## config.mk

```make
export PLATFORM = asap7
export DESIGN_NAME = tio_clock_freq_mon_flat
export DESIGN_NICKNAME = d
export VERILOG_FILES = /design/src/rtl/tio_clock_freq_mon_if.sv /design/src/rtl/tio_clock_freq_mon.sv /design/src/flat_wrapper.sv
export SDC_FILE = /design/constraint.sdc
export NUM_CORES = 2
export LEC_CHECK = 0
export ABC_AREA = 1
export ABC_CLOCK_PERIOD_IN_PS = 2190
export BUFFER_PORTS_ARGS = -buffer_cell BUFx2_ASAP7_75t_R
export CAP_MARGIN = 20
export CELL_PAD_IN_SITES_DETAIL_PLACEMENT = 1
export CELL_PAD_IN_SITES_GLOBAL_PLACEMENT = 2
export CORE_MARGIN = 2
export CORE_UTILIZATION = 39
export CORNER = BC
export DETAILED_ROUTE_END_ITERATION = 10
export GPL_TIMING_DRIVEN = 0
export PLACE_DENSITY_LB_ADDON = 0.1
export RECOVER_POWER = 100
export SYNTH_ARGS = -nofsm -noshare
export SYNTH_HDL_FRONTEND = slang
export SYNTH_SLANG_ARGS = --single-unit
```

## constraint.sdc

```tcl
# times in ps, capacitances in fF
create_clock -name wb_clk_i -period 2190 [get_ports wb_clk_i]
set_clock_uncertainty 10 [all_clocks]
set_input_delay 438 -clock wb_clk_i [delete_from_list [all_inputs] [get_ports wb_clk_i]]
set_output_delay 438 -clock wb_clk_i [all_outputs]
set_load 2 [all_outputs]
```

## src/rtl/tio_clock_freq_mon_if.sv

```systemverilog
// WISHBONE target bus for the clock frequency monitor.
// Signal names keep the target-side _i/_o suffixes so they line up with the register bank.
interface tio_clock_freq_mon_if;
    logic        wb_cyc_i;
    logic        wb_stb_i;
    logic        wb_we_i;
    logic [9:0]  wb_adr_i;
    logic [31:0] wb_dat_i;
    logic [3:0]  wb_sel_i;
    logic [31:0] wb_dat_o;
    logic        wb_ack_o;
    logic        wb_err_o;
    logic        wb_rty_o;

    modport master (
        output wb_cyc_i, wb_stb_i, wb_we_i, wb_adr_i, wb_dat_i, wb_sel_i,
        input  wb_dat_o, wb_ack_o, wb_err_o, wb_rty_o
    );

    modport slave (
        input  wb_cyc_i, wb_stb_i, wb_we_i, wb_adr_i, wb_dat_i, wb_sel_i,
        output wb_dat_o, wb_ack_o, wb_err_o, wb_rty_o
    );
endinterface

```

## src/rtl/tio_clock_freq_mon.sv

```systemverilog
// Multi-channel clock frequency monitor: counts synchronised toggle edges per gate interval,
// checks each count against a window and raises maskable sticky alarms via a WISHBONE target.
module tio_clock_freq_mon #(
    parameter int                NUM_CLOCKS   = 8,
    parameter int                COUNT_W      = 16,
    parameter int                GATE_W       = 24,
    parameter logic [GATE_W-1:0] DEFAULT_GATE = 24'd1000000,
    parameter logic [15:0]       RUN_MIN      = 16'd2
) (
    input  logic                  wb_clk_i,
    input  logic                  wb_rst_i,
    tio_clock_freq_mon_if.slave   wb,
    input  logic [NUM_CLOCKS-1:0] clk_tog_i,
    output logic [NUM_CLOCKS-1:0] clk_running_o,
    output logic                  alarm_o
);

    localparam logic [COUNT_W-1:0] CNT_MAX  = '1;
    localparam logic [COUNT_W-1:0] CNT_ONE  = COUNT_W'(1);
    localparam logic [GATE_W-1:0]  GATE_MIN = GATE_W'(4);
    localparam logic [GATE_W-1:0]  GATE_ONE = GATE_W'(1);
    localparam logic [31:0]        WIN_RST  = 32'hFFFF_0000;

    localparam logic [7:0] W_GATE   = 8'h80;
    localparam logic [7:0] W_STICKY = 8'h81;
    localparam logic [7:0] W_STATUS = 8'h82;
    localparam logic [7:0] W_MASK   = 8'h83;

    logic [NUM_CLOCKS-1:0] tog_s1;
    logic [NUM_CLOCKS-1:0] tog_s2;
    logic [NUM_CLOCKS-1:0] tog_prev;
    logic [NUM_CLOCKS-1:0] tog_edge;

    logic [COUNT_W-1:0] acc_q     [NUM_CLOCKS];
    logic [COUNT_W-1:0] count_q   [NUM_CLOCKS];
    logic [COUNT_W-1:0] latch_val [NUM_CLOCKS];
    logic [31:0]        win_q     [NUM_CLOCKS];

    logic [NUM_CLOCKS-1:0] running_q;
    logic [NUM_CLOCKS-1:0] run_now;
    logic [NUM_CLOCKS-1:0] win_bad;
    logic [NUM_CLOCKS-1:0] sticky_q;
    logic [NUM_CLOCKS-1:0] sticky_set;
    logic [NUM_CLOCKS-1:0] sticky_clr;
    logic [NUM_CLOCKS-1:0] mask_q;
    logic                  valid_q;

    logic [GATE_W-1:0] gate_q;
    logic [GATE_W-1:0] gate_cnt_q;
    logic [GATE_W-1:0] gate_new;
    logic              terminal;

    logic                  ack_q;
    logic [7:0]            word;
    logic                  wr_en;
    logic                  wr_gate;
    logic                  wr_sticky;
    logic                  wr_mask;
    logic [NUM_CLOCKS-1:0] wr_win;
    logic [31:0]           gate_ext;
    logic [31:0]           gate_merged;
    logic [31:0]           mask_ext;
    logic [31:0]           mask_merged;
    logic [31:0]           clr_merged;
    logic [31:0]           rd_data;
    logic                  unused_bits;

    function automatic logic [31:0] byte_merge(input logic [31:0] old_v,
                                               input logic [31:0] new_v,
                                               input logic [3:0]  sel);
        logic [31:0] r;
        for (int b = 0; b < 4; b++) begin
            r[b*8 +: 8] = sel[b] ? new_v[b*8 +: 8] : old_v[b*8 +: 8];
        end
        return r;
    endfunction

    // Two-stage synchroniser plus a history register; any change of the synced level is an edge.
    always_ff @(posedge wb_clk_i or posedge wb_rst_i) begin
        if (wb_rst_i) begin
            tog_s1   <= '0;
            tog_s2   <= '0;
            tog_prev <= '0;
        end else begin
            tog_s1   <= clk_tog_i;
            tog_s2   <= tog_s1;
            tog_prev <= tog_s2;
        end
    end

    assign tog_edge = tog_s2 ^ tog_prev;

    // Bus decode; writes land in the cycle the ack is visible.
    assign word      = wb.wb_adr_i[9:2];
    assign wr_en     = wb.wb_cyc_i & wb.wb_stb_i & wb.wb_we_i & ack_q;
    assign wr_gate   = wr_en && (word == W_GATE);
    assign wr_sticky = wr_en && (word == W_STICKY);
    assign wr_mask   = wr_en && (word == W_MASK);

    always_comb begin
        wr_win = '0;
        for (int n = 0; n < NUM_CLOCKS; n++) begin
            wr_win[n] = wr_en && (word[7:6] == 2'b01) && (word[5:0] == 6'(n));
        end
    end

    always_comb begin
        gate_ext                 = '0;
        gate_ext[GATE_W-1:0]     = gate_q;
        mask_ext                 = '0;
        mask_ext[NUM_CLOCKS-1:0] = mask_q;
        gate_merged = byte_merge(gate_ext, wb.wb_dat_i, wb.wb_sel_i);
        mask_merged = byte_merge(mask_ext, wb.wb_dat_i, wb.wb_sel_i);
        clr_merged  = byte_merge(32'h0, wb.wb_dat_i, wb.wb_sel_i);
        gate_new    = (gate_merged[GATE_W-1:0] < GATE_MIN) ? GATE_MIN : gate_merged[GATE_W-1:0];
        sticky_clr  = wr_sticky ? clr_merged[NUM_CLOCKS-1:0] : '0;
    end

    assign terminal = (gate_cnt_q == '0);

    // Per-channel value that would be latched this cycle, and its window/running verdicts.
    always_comb begin
        logic [15:0] lv16;
        for (int n = 0; n < NUM_CLOCKS; n++) begin
            latch_val[n] = acc_q[n];
            if (tog_edge[n] && (acc_q[n] != CNT_MAX)) begin
                latch_val[n] = acc_q[n] + CNT_ONE;
            end
            lv16                = '0;
            lv16[COUNT_W-1:0]   = latch_val[n];
            win_bad[n]          = (lv16 < win_q[n][15:0]) || (lv16 > win_q[n][31:16]);
            run_now[n]          = (lv16 >= RUN_MIN);
        end
    end

    // A gate write discards the current interval, so it also blocks any alarm this cycle.
    assign sticky_set = (terminal && valid_q && !wr_gate) ? win_bad : '0;

    always_ff @(posedge wb_clk_i or posedge wb_rst_i) begin
        if (wb_rst_i) begin
            gate_q     <= DEFAULT_GATE;
            gate_cnt_q <= DEFAULT_GATE - GATE_ONE;
            valid_q    <= 1'b0;
        end else if (wr_gate) begin
            gate_q     <= gate_new;
            gate_cnt_q <= gate_new - GATE_ONE;
            valid_q    <= 1'b0;
        end else if (terminal) begin
            gate_cnt_q <= gate_q - GATE_ONE;
            valid_q    <= 1'b1;
        end else begin
            gate_cnt_q <= gate_cnt_q - GATE_ONE;
        end
    end

    always_ff @(posedge wb_clk_i or posedge wb_rst_i) begin
        if (wb_rst_i) begin
            running_q <= '0;
            for (int n = 0; n < NUM_CLOCKS; n++) begin
                acc_q[n]   <= '0;
                count_q[n] <= '0;
                win_q[n]   <= WIN_RST;
            end
        end else begin
            for (int n = 0; n < NUM_CLOCKS; n++) begin
                if (wr_gate) begin
                    acc_q[n] <= '0;
                end else if (terminal) begin
                    acc_q[n]     <= '0;
                    count_q[n]   <= latch_val[n];
                    running_q[n] <= run_now[n];
                end else begin
                    acc_q[n] <= latch_val[n];
                end
                if (wr_win[n]) begin
                    win_q[n] <= byte_merge(win_q[n], wb.wb_dat_i, wb.wb_sel_i);
                end
            end
        end
    end

    // Set beats clear when both hit the same bit.
    always_ff @(posedge wb_clk_i or posedge wb_rst_i) begin
        if (wb_rst_i) begin
            sticky_q <= '0;
            mask_q   <= '0;
        end else begin
            sticky_q <= (sticky_q & ~sticky_clr) | sticky_set;
            if (wr_mask) begin
                mask_q <= mask_merged[NUM_CLOCKS-1:0];
            end
        end
    end

    always_ff @(posedge wb_clk_i or posedge wb_rst_i) begin
        if (wb_rst_i) begin
            ack_q <= 1'b0;
        end else begin
            ack_q <= wb.wb_cyc_i & wb.wb_stb_i & ~ack_q;
        end
    end

    always_comb begin
        rd_data = '0;
        if (word[7:6] == 2'b00) begin
            for (int n = 0; n < NUM_CLOCKS; n++) begin
                if (word[5:0] == 6'(n)) rd_data[COUNT_W-1:0] = count_q[n];
            end
        end else if (word[7:6] == 2'b01) begin
            for (int n = 0; n < NUM_CLOCKS; n++) begin
                if (word[5:0] == 6'(n)) rd_data = win_q[n];
            end
        end else begin
            case (word)
                W_GATE:   rd_data[GATE_W-1:0]     = gate_q;
                W_STICKY: rd_data[NUM_CLOCKS-1:0] = sticky_q;
                W_STATUS: begin
                    rd_data[NUM_CLOCKS-1:0] = running_q;
                    rd_data[31]             = valid_q;
                end
                W_MASK:   rd_data[NUM_CLOCKS-1:0] = mask_q;
                default:  rd_data = '0;
            endcase
        end
    end

    assign wb.wb_dat_o   = rd_data;
    assign wb.wb_ack_o   = ack_q;
    assign wb.wb_err_o   = 1'b0;
    assign wb.wb_rty_o   = 1'b0;
    assign clk_running_o = running_q;
    assign alarm_o       = |(sticky_q & mask_q);

    assign unused_bits = ^{wb.wb_adr_i[1:0], gate_merged, mask_merged, clr_merged};

endmodule

```

## src/flat_wrapper.sv

```systemverilog
// flat-port wrapper written by rule: the top's interface ports become plain ports
module tio_clock_freq_mon_flat 
#(
    parameter int                NUM_CLOCKS   = 8,
    parameter int                COUNT_W      = 16,
    parameter int                GATE_W       = 24,
    parameter logic [GATE_W-1:0] DEFAULT_GATE = 24'd1000000,
    parameter logic [15:0]       RUN_MIN      = 16'd2
)
  (wb_clk_i, wb_rst_i, clk_tog_i, clk_running_o, alarm_o, wb_wb_cyc_i, wb_wb_stb_i, wb_wb_we_i, wb_wb_adr_i, wb_wb_dat_i, wb_wb_sel_i, wb_wb_dat_o, wb_wb_ack_o, wb_wb_err_o, wb_wb_rty_o);
  tio_clock_freq_mon_if wb_i ();
  input  logic wb_clk_i;
  input  logic wb_rst_i;
  input  logic [NUM_CLOCKS-1:0] clk_tog_i;
  output logic [NUM_CLOCKS-1:0] clk_running_o;
  output logic alarm_o;
  input wire logic [$bits(wb_i.wb_cyc_i)-1:0] wb_wb_cyc_i;
  input wire logic [$bits(wb_i.wb_stb_i)-1:0] wb_wb_stb_i;
  input wire logic [$bits(wb_i.wb_we_i)-1:0] wb_wb_we_i;
  input wire logic [$bits(wb_i.wb_adr_i)-1:0] wb_wb_adr_i;
  input wire logic [$bits(wb_i.wb_dat_i)-1:0] wb_wb_dat_i;
  input wire logic [$bits(wb_i.wb_sel_i)-1:0] wb_wb_sel_i;
  output wire logic [$bits(wb_i.wb_dat_o)-1:0] wb_wb_dat_o;
  output wire logic [$bits(wb_i.wb_ack_o)-1:0] wb_wb_ack_o;
  output wire logic [$bits(wb_i.wb_err_o)-1:0] wb_wb_err_o;
  output wire logic [$bits(wb_i.wb_rty_o)-1:0] wb_wb_rty_o;
  assign wb_i.wb_cyc_i = wb_wb_cyc_i;
  assign wb_i.wb_stb_i = wb_wb_stb_i;
  assign wb_i.wb_we_i = wb_wb_we_i;
  assign wb_i.wb_adr_i = wb_wb_adr_i;
  assign wb_i.wb_dat_i = wb_wb_dat_i;
  assign wb_i.wb_sel_i = wb_wb_sel_i;
  assign wb_wb_dat_o = wb_i.wb_dat_o;
  assign wb_wb_ack_o = wb_i.wb_ack_o;
  assign wb_wb_err_o = wb_i.wb_err_o;
  assign wb_wb_rty_o = wb_i.wb_rty_o;
  tio_clock_freq_mon #(.NUM_CLOCKS(NUM_CLOCKS), .COUNT_W(COUNT_W), .GATE_W(GATE_W), .DEFAULT_GATE(DEFAULT_GATE), .RUN_MIN(RUN_MIN)) u_core (.wb_clk_i(wb_clk_i), .wb_rst_i(wb_rst_i), .wb(wb_i), .clk_tog_i(clk_tog_i), .clk_running_o(clk_running_o), .alarm_o(alarm_o));
endmodule
```

# Word level (Yosys, flattened, before mapping)
# Index checks and enable logic that the tools add are counted.
# classes
n_lt_le_gt_ge	25
reduce_logical	70
muxes	57
add_sub_neg	11
eq_ne	20
bitwise_logic	11
# ops
op	count
16-bit two-way mux	35
32-bit two-way mux	9
16-bit by 1-bit adder with 16-bit output (second input constant)	8
16-bit by 2-bit greater-or-equal comparator with 1-bit output (second input constant)	8
16-bit > comparator	8
16-bit less-than comparator	8
16-bit != test (second input constant)	8
24-bit two-way mux	3
24-bit by 1-bit subtractor with 24-bit output (second input constant)	3
2-bit AND reduction	34
8-bit two-way mux	6
8-bit equality test (second input constant)	4
8-bit one-hot mux with 4 select lines	1
6-bit by 3-bit equality test with 1-bit output (second input constant)	4
24-bit logical NOT	1
24-bit by 3-bit less-than comparator with 1-bit output (second input constant)	1
1-bit logical AND	22
8-bit bitwise AND	2
6-bit by 2-bit equality test with 1-bit output (second input constant)	2
1-bit logical OR	8
8-bit NOT	1
8-bit OR	1
8-bit OR reduction	1
8-bit XOR	1
other kinds (9)	15
# totals
out_inout_bits	44
word_cells	252
ff_bits	610

# Longest topological paths before layout
# logic_depth
word_depth	11
depth_mapped	18
depth_no_buf	18

# Least setup slack after synthesis
# No wires, ideal clock.
# synth_path
kind	input-to-output
from	input wb_wb_adr_i[6]
to	output wb_wb_dat_o[7]
t_arrival_ps	643.1
path_stages	9
n_path_buf	1
t_required_ps	1742.0
setup_slack_ps	1098.9
path_cell_list	NOR2x1 > AND3x1 > AND2x2 > INVx1 > BUFx2 > OA22x2 > OAI21x1 > OA21x2 > OR4x1
# synth_via
elab_chain_len	11
# synth_lines
element	line_no	rtl
from (decl)	flat_wrapper.sv:20	input wire logic [$bits(wb_i.wb_adr_i)-1:0] wb_wb_adr_i;
6-bit logical NOT	tio_clock_freq_mon.sv:207, tio_clock_freq_mon.sv:211	
32-bit two-way mux (8 in a row)	tio_clock_freq_mon.sv:211	if (word[5:0] == 6'(n)) rd_data = win_q[n];
32-bit two-way mux	tio_clock_freq_mon.sv:209	end else if (word[7:6] == 2'b01) begin
16-bit two-way mux (*)	tio_clock_freq_mon.sv:205	if (word[7:6] == 2'b00) begin
to (decl)	flat_wrapper.sv:23	output wire logic [$bits(wb_i.wb_dat_o)-1:0] wb_wb_dat_o;
# Every way passes the cells marked *; elsewhere a longest branch is shown, timed or not.

# Final worst setup path
# layout_path
from	input wb_wb_adr_i[6]
to	output wb_wb_dat_o[5]
# Same word-level chain as after synthesis.

==> summary.md <==
| Metric | Value |
|---|---|
| Clk pwr share | 0.293 |
| Root Driver | BUFx8 |
| Clock Latency Late Sink | approximately 80 ps |
| Die width | 44.00 µm |
| # resized after CTS | 0 |
| Arrival time worst endpoint | between 700 and 800 ps |
| Net Switching | ~510 µW |
| # IOs | slightly above 100 |
| Setup bufs post-CTS | 0 |
| Cell count after synthesis | 4891 |
| Final GP Congestion | between 0.6 and 0.7 |
| Critical path class | in2out |
| Critical path's slowest cell | INVx1 |
| Critical path, cell by cell | BUFx2 > NOR2x1 > AND3x1 > AND2x2 > INVx1 > BUFx2 > OA22x2 > OAI21x1 > OA21x2 > OR4x1 > BUFx2 |
| Site Rows | 147 |
| Part of the cycle the worst path needs | 0.5531 |
| DRT Pass-1 Iters | 6 |
| CTS tree | done |
| Synth area leader | DFFASRHQNx1 |
| Status | finished clean |
| CTS buffer count | 38 |
| Fillers | approximately 10000 |
| Critical R2R Launch | u_core.wb.wb_ack_o$_DFF_PP0_ |
| Crit-path max cell delay | between 40 and 50 ps |
| Minimum clock period | approximately 1200 ps |
| Sw frac | 0.4142 |
| Min-delay src | u_core.tog_s1[3]$_DFF_PP0_ |
| I/O Buffers | 94 |
| Gate power share | 0.400 |
| Synth warn | 1 |
| Ys flop type | DFFASRHQNx1 |
| CTS H-tree lvls | 2 |
| Synthesized area per cell | around 0.13 µm² |
| PwrDens | about 1800 nW/µm² |
| Post-synth top area share | 0.3705 |
| ANT cells | 0 |
| Top cells by area, synth | DFFASRHQNx1, NOR2x1, NAND2x1, AO21x1, INVx1 |
| Remaining routing DRC violations | 0 |
| Netlist Area Pre-Place | 624.1 µm² |
| Area of the multi-input gates | approximately 350 µm² |
| Highest Clock Rate | 825.5 MHz |
| Internal Pwr Total | 723.1 µW |
| Largest net degree at the start of global routing | 56 |
| Measured slew at the worst slew-check pin | about 210 ps |
| Hold Worst Slack | roughly 21 ps |
| Bufs on Longest Clock Path | 3 |
| Worst ir drop on vdd | around 0.90 mV |
| Starting Density | 0.3941 |
| Total gr overflow | 0 |
| Delay-heaviest family, CP | simple AND/OR/NAND/NOR gates |
| Clock transition at the registers of the reported paths | roughly 14 ps |
| Hpwl dp | ~19000 µm |
| Overall Power | 1.235 mW |
| Bufs and invs on worst path | 4 |
| Seq pwr share | 0.307 |
| Ys async rst share | 1.000 |
| RSZ-0062 raised after global routing | no |
| Post-layout instance area | between 600 and 700 µm² |
| Share of layout cells above drive strength 1 | 0.1553 |
| DIE AREA | about 1900 µm² |
| Iter 0 DRT Violations | approximately 1100 |
| Sequential element share of the synthesized area | 0.3705 |
| CP Capture Type | primary output |
| Final Hold Vio Count | 0 |
| Yosys reg bits | 610 |
| Lkg Pwr | 392.5 nW |
| Reg area | 231.2 µm² |
| Via count | 49180 |
| WP data required | between 1500 and 2000 ps |
| First-pass GRT wire length | 30990 µm |
| Area grow syn2layout | 9.734% |
| Rel. slew slack | 0.3325 |
| Routed wire per std cell | 3.846 µm |
| Die H | 44.00 µm |
| Maxcap violations | 0 |
| # hold bufs at CTS | 0 |
| Crit path launch | wb_wb_adr_i[6] |
| Worst reg-to-reg setup slack | roughly 1800 ps |
| Cell repeated most along the worst path | BUFx2 |
| Clk sinks | approximately 600 |
| Fin nets | between 5000 and 6000 |
| Post-route ant nets | 0 |
| Startpoint types | input port |
| Vias/cell | around 8 |
| HP Class | reg2reg |
| Max FO, Critical Path | 10 |
| Core Box Area | 1584 µm² |
| Placed Area | roughly 670 µm² |
| GRT Resource Usage Total | 0.1385 |
| Final slew viol count | 0 |
| Final wirelength | about 23000 µm |
| Yosys cell types | 43 |
| Final setup viols | 0 |
| Vias in the first global route | approximately 41000 |
[cell type report]
class | instances | share of cell area
inverters | 776 | 0.04958
clock inverters | 14 | 0.001746
multi-input cells | 3342 | 0.5053
clock buffers | 56 | 0.02165
repair buffers | 108 | 0.01150
flip-flops and latches | 610 | 0.3376
plain buffers | 161 | 0.01786
well taps | 368 | 0.01567
tie cells | 612 | 0.03908
[synthesized netlist by cell type, types with 4 or more instances]
library cell / n
NOR2x1: 943
INVx1: 774
DFFASRHQNx1: 610
NAND2x1: 507
AO21x1: 488
OAI21x1: 226
XOR2x2: 197
AOI21x1: 188
AND2x2: 164
BUFx2: 143
NAND3x1: 95
AO221x1: 73
OA21x2: 66
AO32x1: 59
AND3x1: 57
MAJx2: 53
NOR3x1: 31
OR4x1: 27
AOI22x1: 24
AO22x1: 22
XNOR2x2: 21
AND4x1: 17
OAI22x1: 14
NOR2x2: 12
OR5x1: 9
AND5x1: 8
BUFx3: 8
NAND2x2: 8
OA22x2: 8
OR2x2: 6
AOI211x1: 5
BUFx4f: 5
OA211x2: 5
BUFx6f: 4
NAND3x2: 4
[metal layers]
layer / track usage / vias up / share of wire / wire, µm
M1: - / 16560 / - / -
M2: 0.3358 / 29000 / 0.39 / 9164
M3: 0.2711 / 3270 / 0.46 / 10780
M4: 0.04865 / 315 / 0.12 / 2725
M5: 0.01877 / 22 / 0.021 / 483
M6: 0.0001571 / 16 / 0.0012 / 28
M7: 0.003715 / - / 0.0032 / 75
[kinds of logic (layout without fill, tap and decap cells)]
group,Yosys count,count (layout),synth area share
other,2,612,0.0001402
adders and majority gates,53,53,0.01114
xor gates and xnor gates,220,220,0.05658
DFF,610,610,0.3705
AOI/OAI and AO/OA,1178,1178,0.2023
and+or+nand+nor,1891,1891,0.2850
buffers and inverters,937,1115,0.07431
[final timing paths]
| path | end | depth (start not counted) |
|---|---|---|
| worst max-delay path | wb_wb_dat_o[5] | 11 |
| worst min-delay path | u_core.tog_s2[3]$_DFF_PP0_ | 1 |
| worst max register to register | u_core.clk_running_o[6]$_DFFE_PP0P_ | 10 |
| worst min register to register | u_core.tog_s2[3]$_DFF_PP0_ | 1 |
| max in group asynchronous | u_core.win_q[61]$_DFFE_PP1P_ | 6 |
| min in group asynchronous | u_core.tog_s1[0]$_DFF_PP0_ | 2 |
[per-stage QoR]
step / utilization / TNS, ps / setup slack (ps) / cells
floorplan: - / 0 / 5.394 / 5501
global placement: 0.4220 / -100927 / -736.8 / 5963
detailed placement: 0.4249 / 0 / 988.2 / 5977
CTS: 0.4350 / 0 / 987.8 / 6047
global route: 0.4324 / 0 / 974.8 / 6047
finish: 0.4324 / 0 / 978.7 / 6047
[flip-flops by register name (all words and copies together) (netlist names)]
register / count
u_core.win_q: 256
u_core.acc_q: 128
u_core.count_q: 128
u_core.gate_cnt_q: 24
u_core.gate_q: 24
u_core.clk_running_o: 8
u_core.mask_q: 8
u_core.sticky_q: 8
u_core.tog_prev: 8
u_core.tog_s1: 8
u_core.tog_s2: 8
u_core.valid_q: 1
u_core.wb.wb_ack_o: 1
[layout by cell type, fill, tap and decap left out, types with 7 or more instances in the layout]
| cell type | n |
|---|---|
| AOI21x1 | 188 |
| AO221x1 | 73 |
| BUFx16f | 36 |
| OAI21x1 | 226 |
| AO32x1 | 59 |
| OAI22x1 | 14 |
| OR4x1 | 27 |
| BUFx3 | 7 |
| DFFASRHQNx1 | 610 |
| INVx1 | 775 |
| BUFx8 | 10 |
| AND5x1 | 8 |
| OA21x2 | 66 |
| TIEHIx1 | 610 |
| XOR2x2 | 197 |
| NAND2x1 | 508 |
| BUFx2 | 260 |
| MAJx2 | 53 |
| OR5x1 | 9 |
| NAND3x1 | 96 |
| NOR2x2 | 10 |
| AND3x1 | 57 |
| AND4x1 | 17 |
| NOR2x1 | 945 |
| AOI22x1 | 24 |
| AO21x1 | 488 |
| NOR3x1 | 31 |
| AND2x2 | 165 |
| OA22x2 | 8 |
| NAND2x2 | 7 |
| AO22x1 | 22 |
| XNOR2x2 | 21 |
[worst reg2reg max path, stage delays in order (launching register included)]
cell and delay, ps:
DFFASRHQNx1 44, INVx1 11, AND4x1 23, NAND2x1 41, BUFx2 40, BUFx2 36
BUFx2 35, AND2x2 43, INVx1 67, OR4x1 49, OA21x2 14
[power by group through the flow]
| stage | Combinational [mW] | Sequential (mW) | Clock [mW] |
|---|---|---|---|
| finish | 0.494 | 0.379 | 0.362 |
| global route | 0.514 | 0.381 | 0.378 |
| CTS | 0.494 | 0.379 | 0.365 |
| detailed placement | 0.493 | 0.386 | 0 |
| global placement | 0.486 | 0.407 | 0 |
| floorplan | 0.417 | 0.398 | 0 |
(Power assumes the default switching activity.)
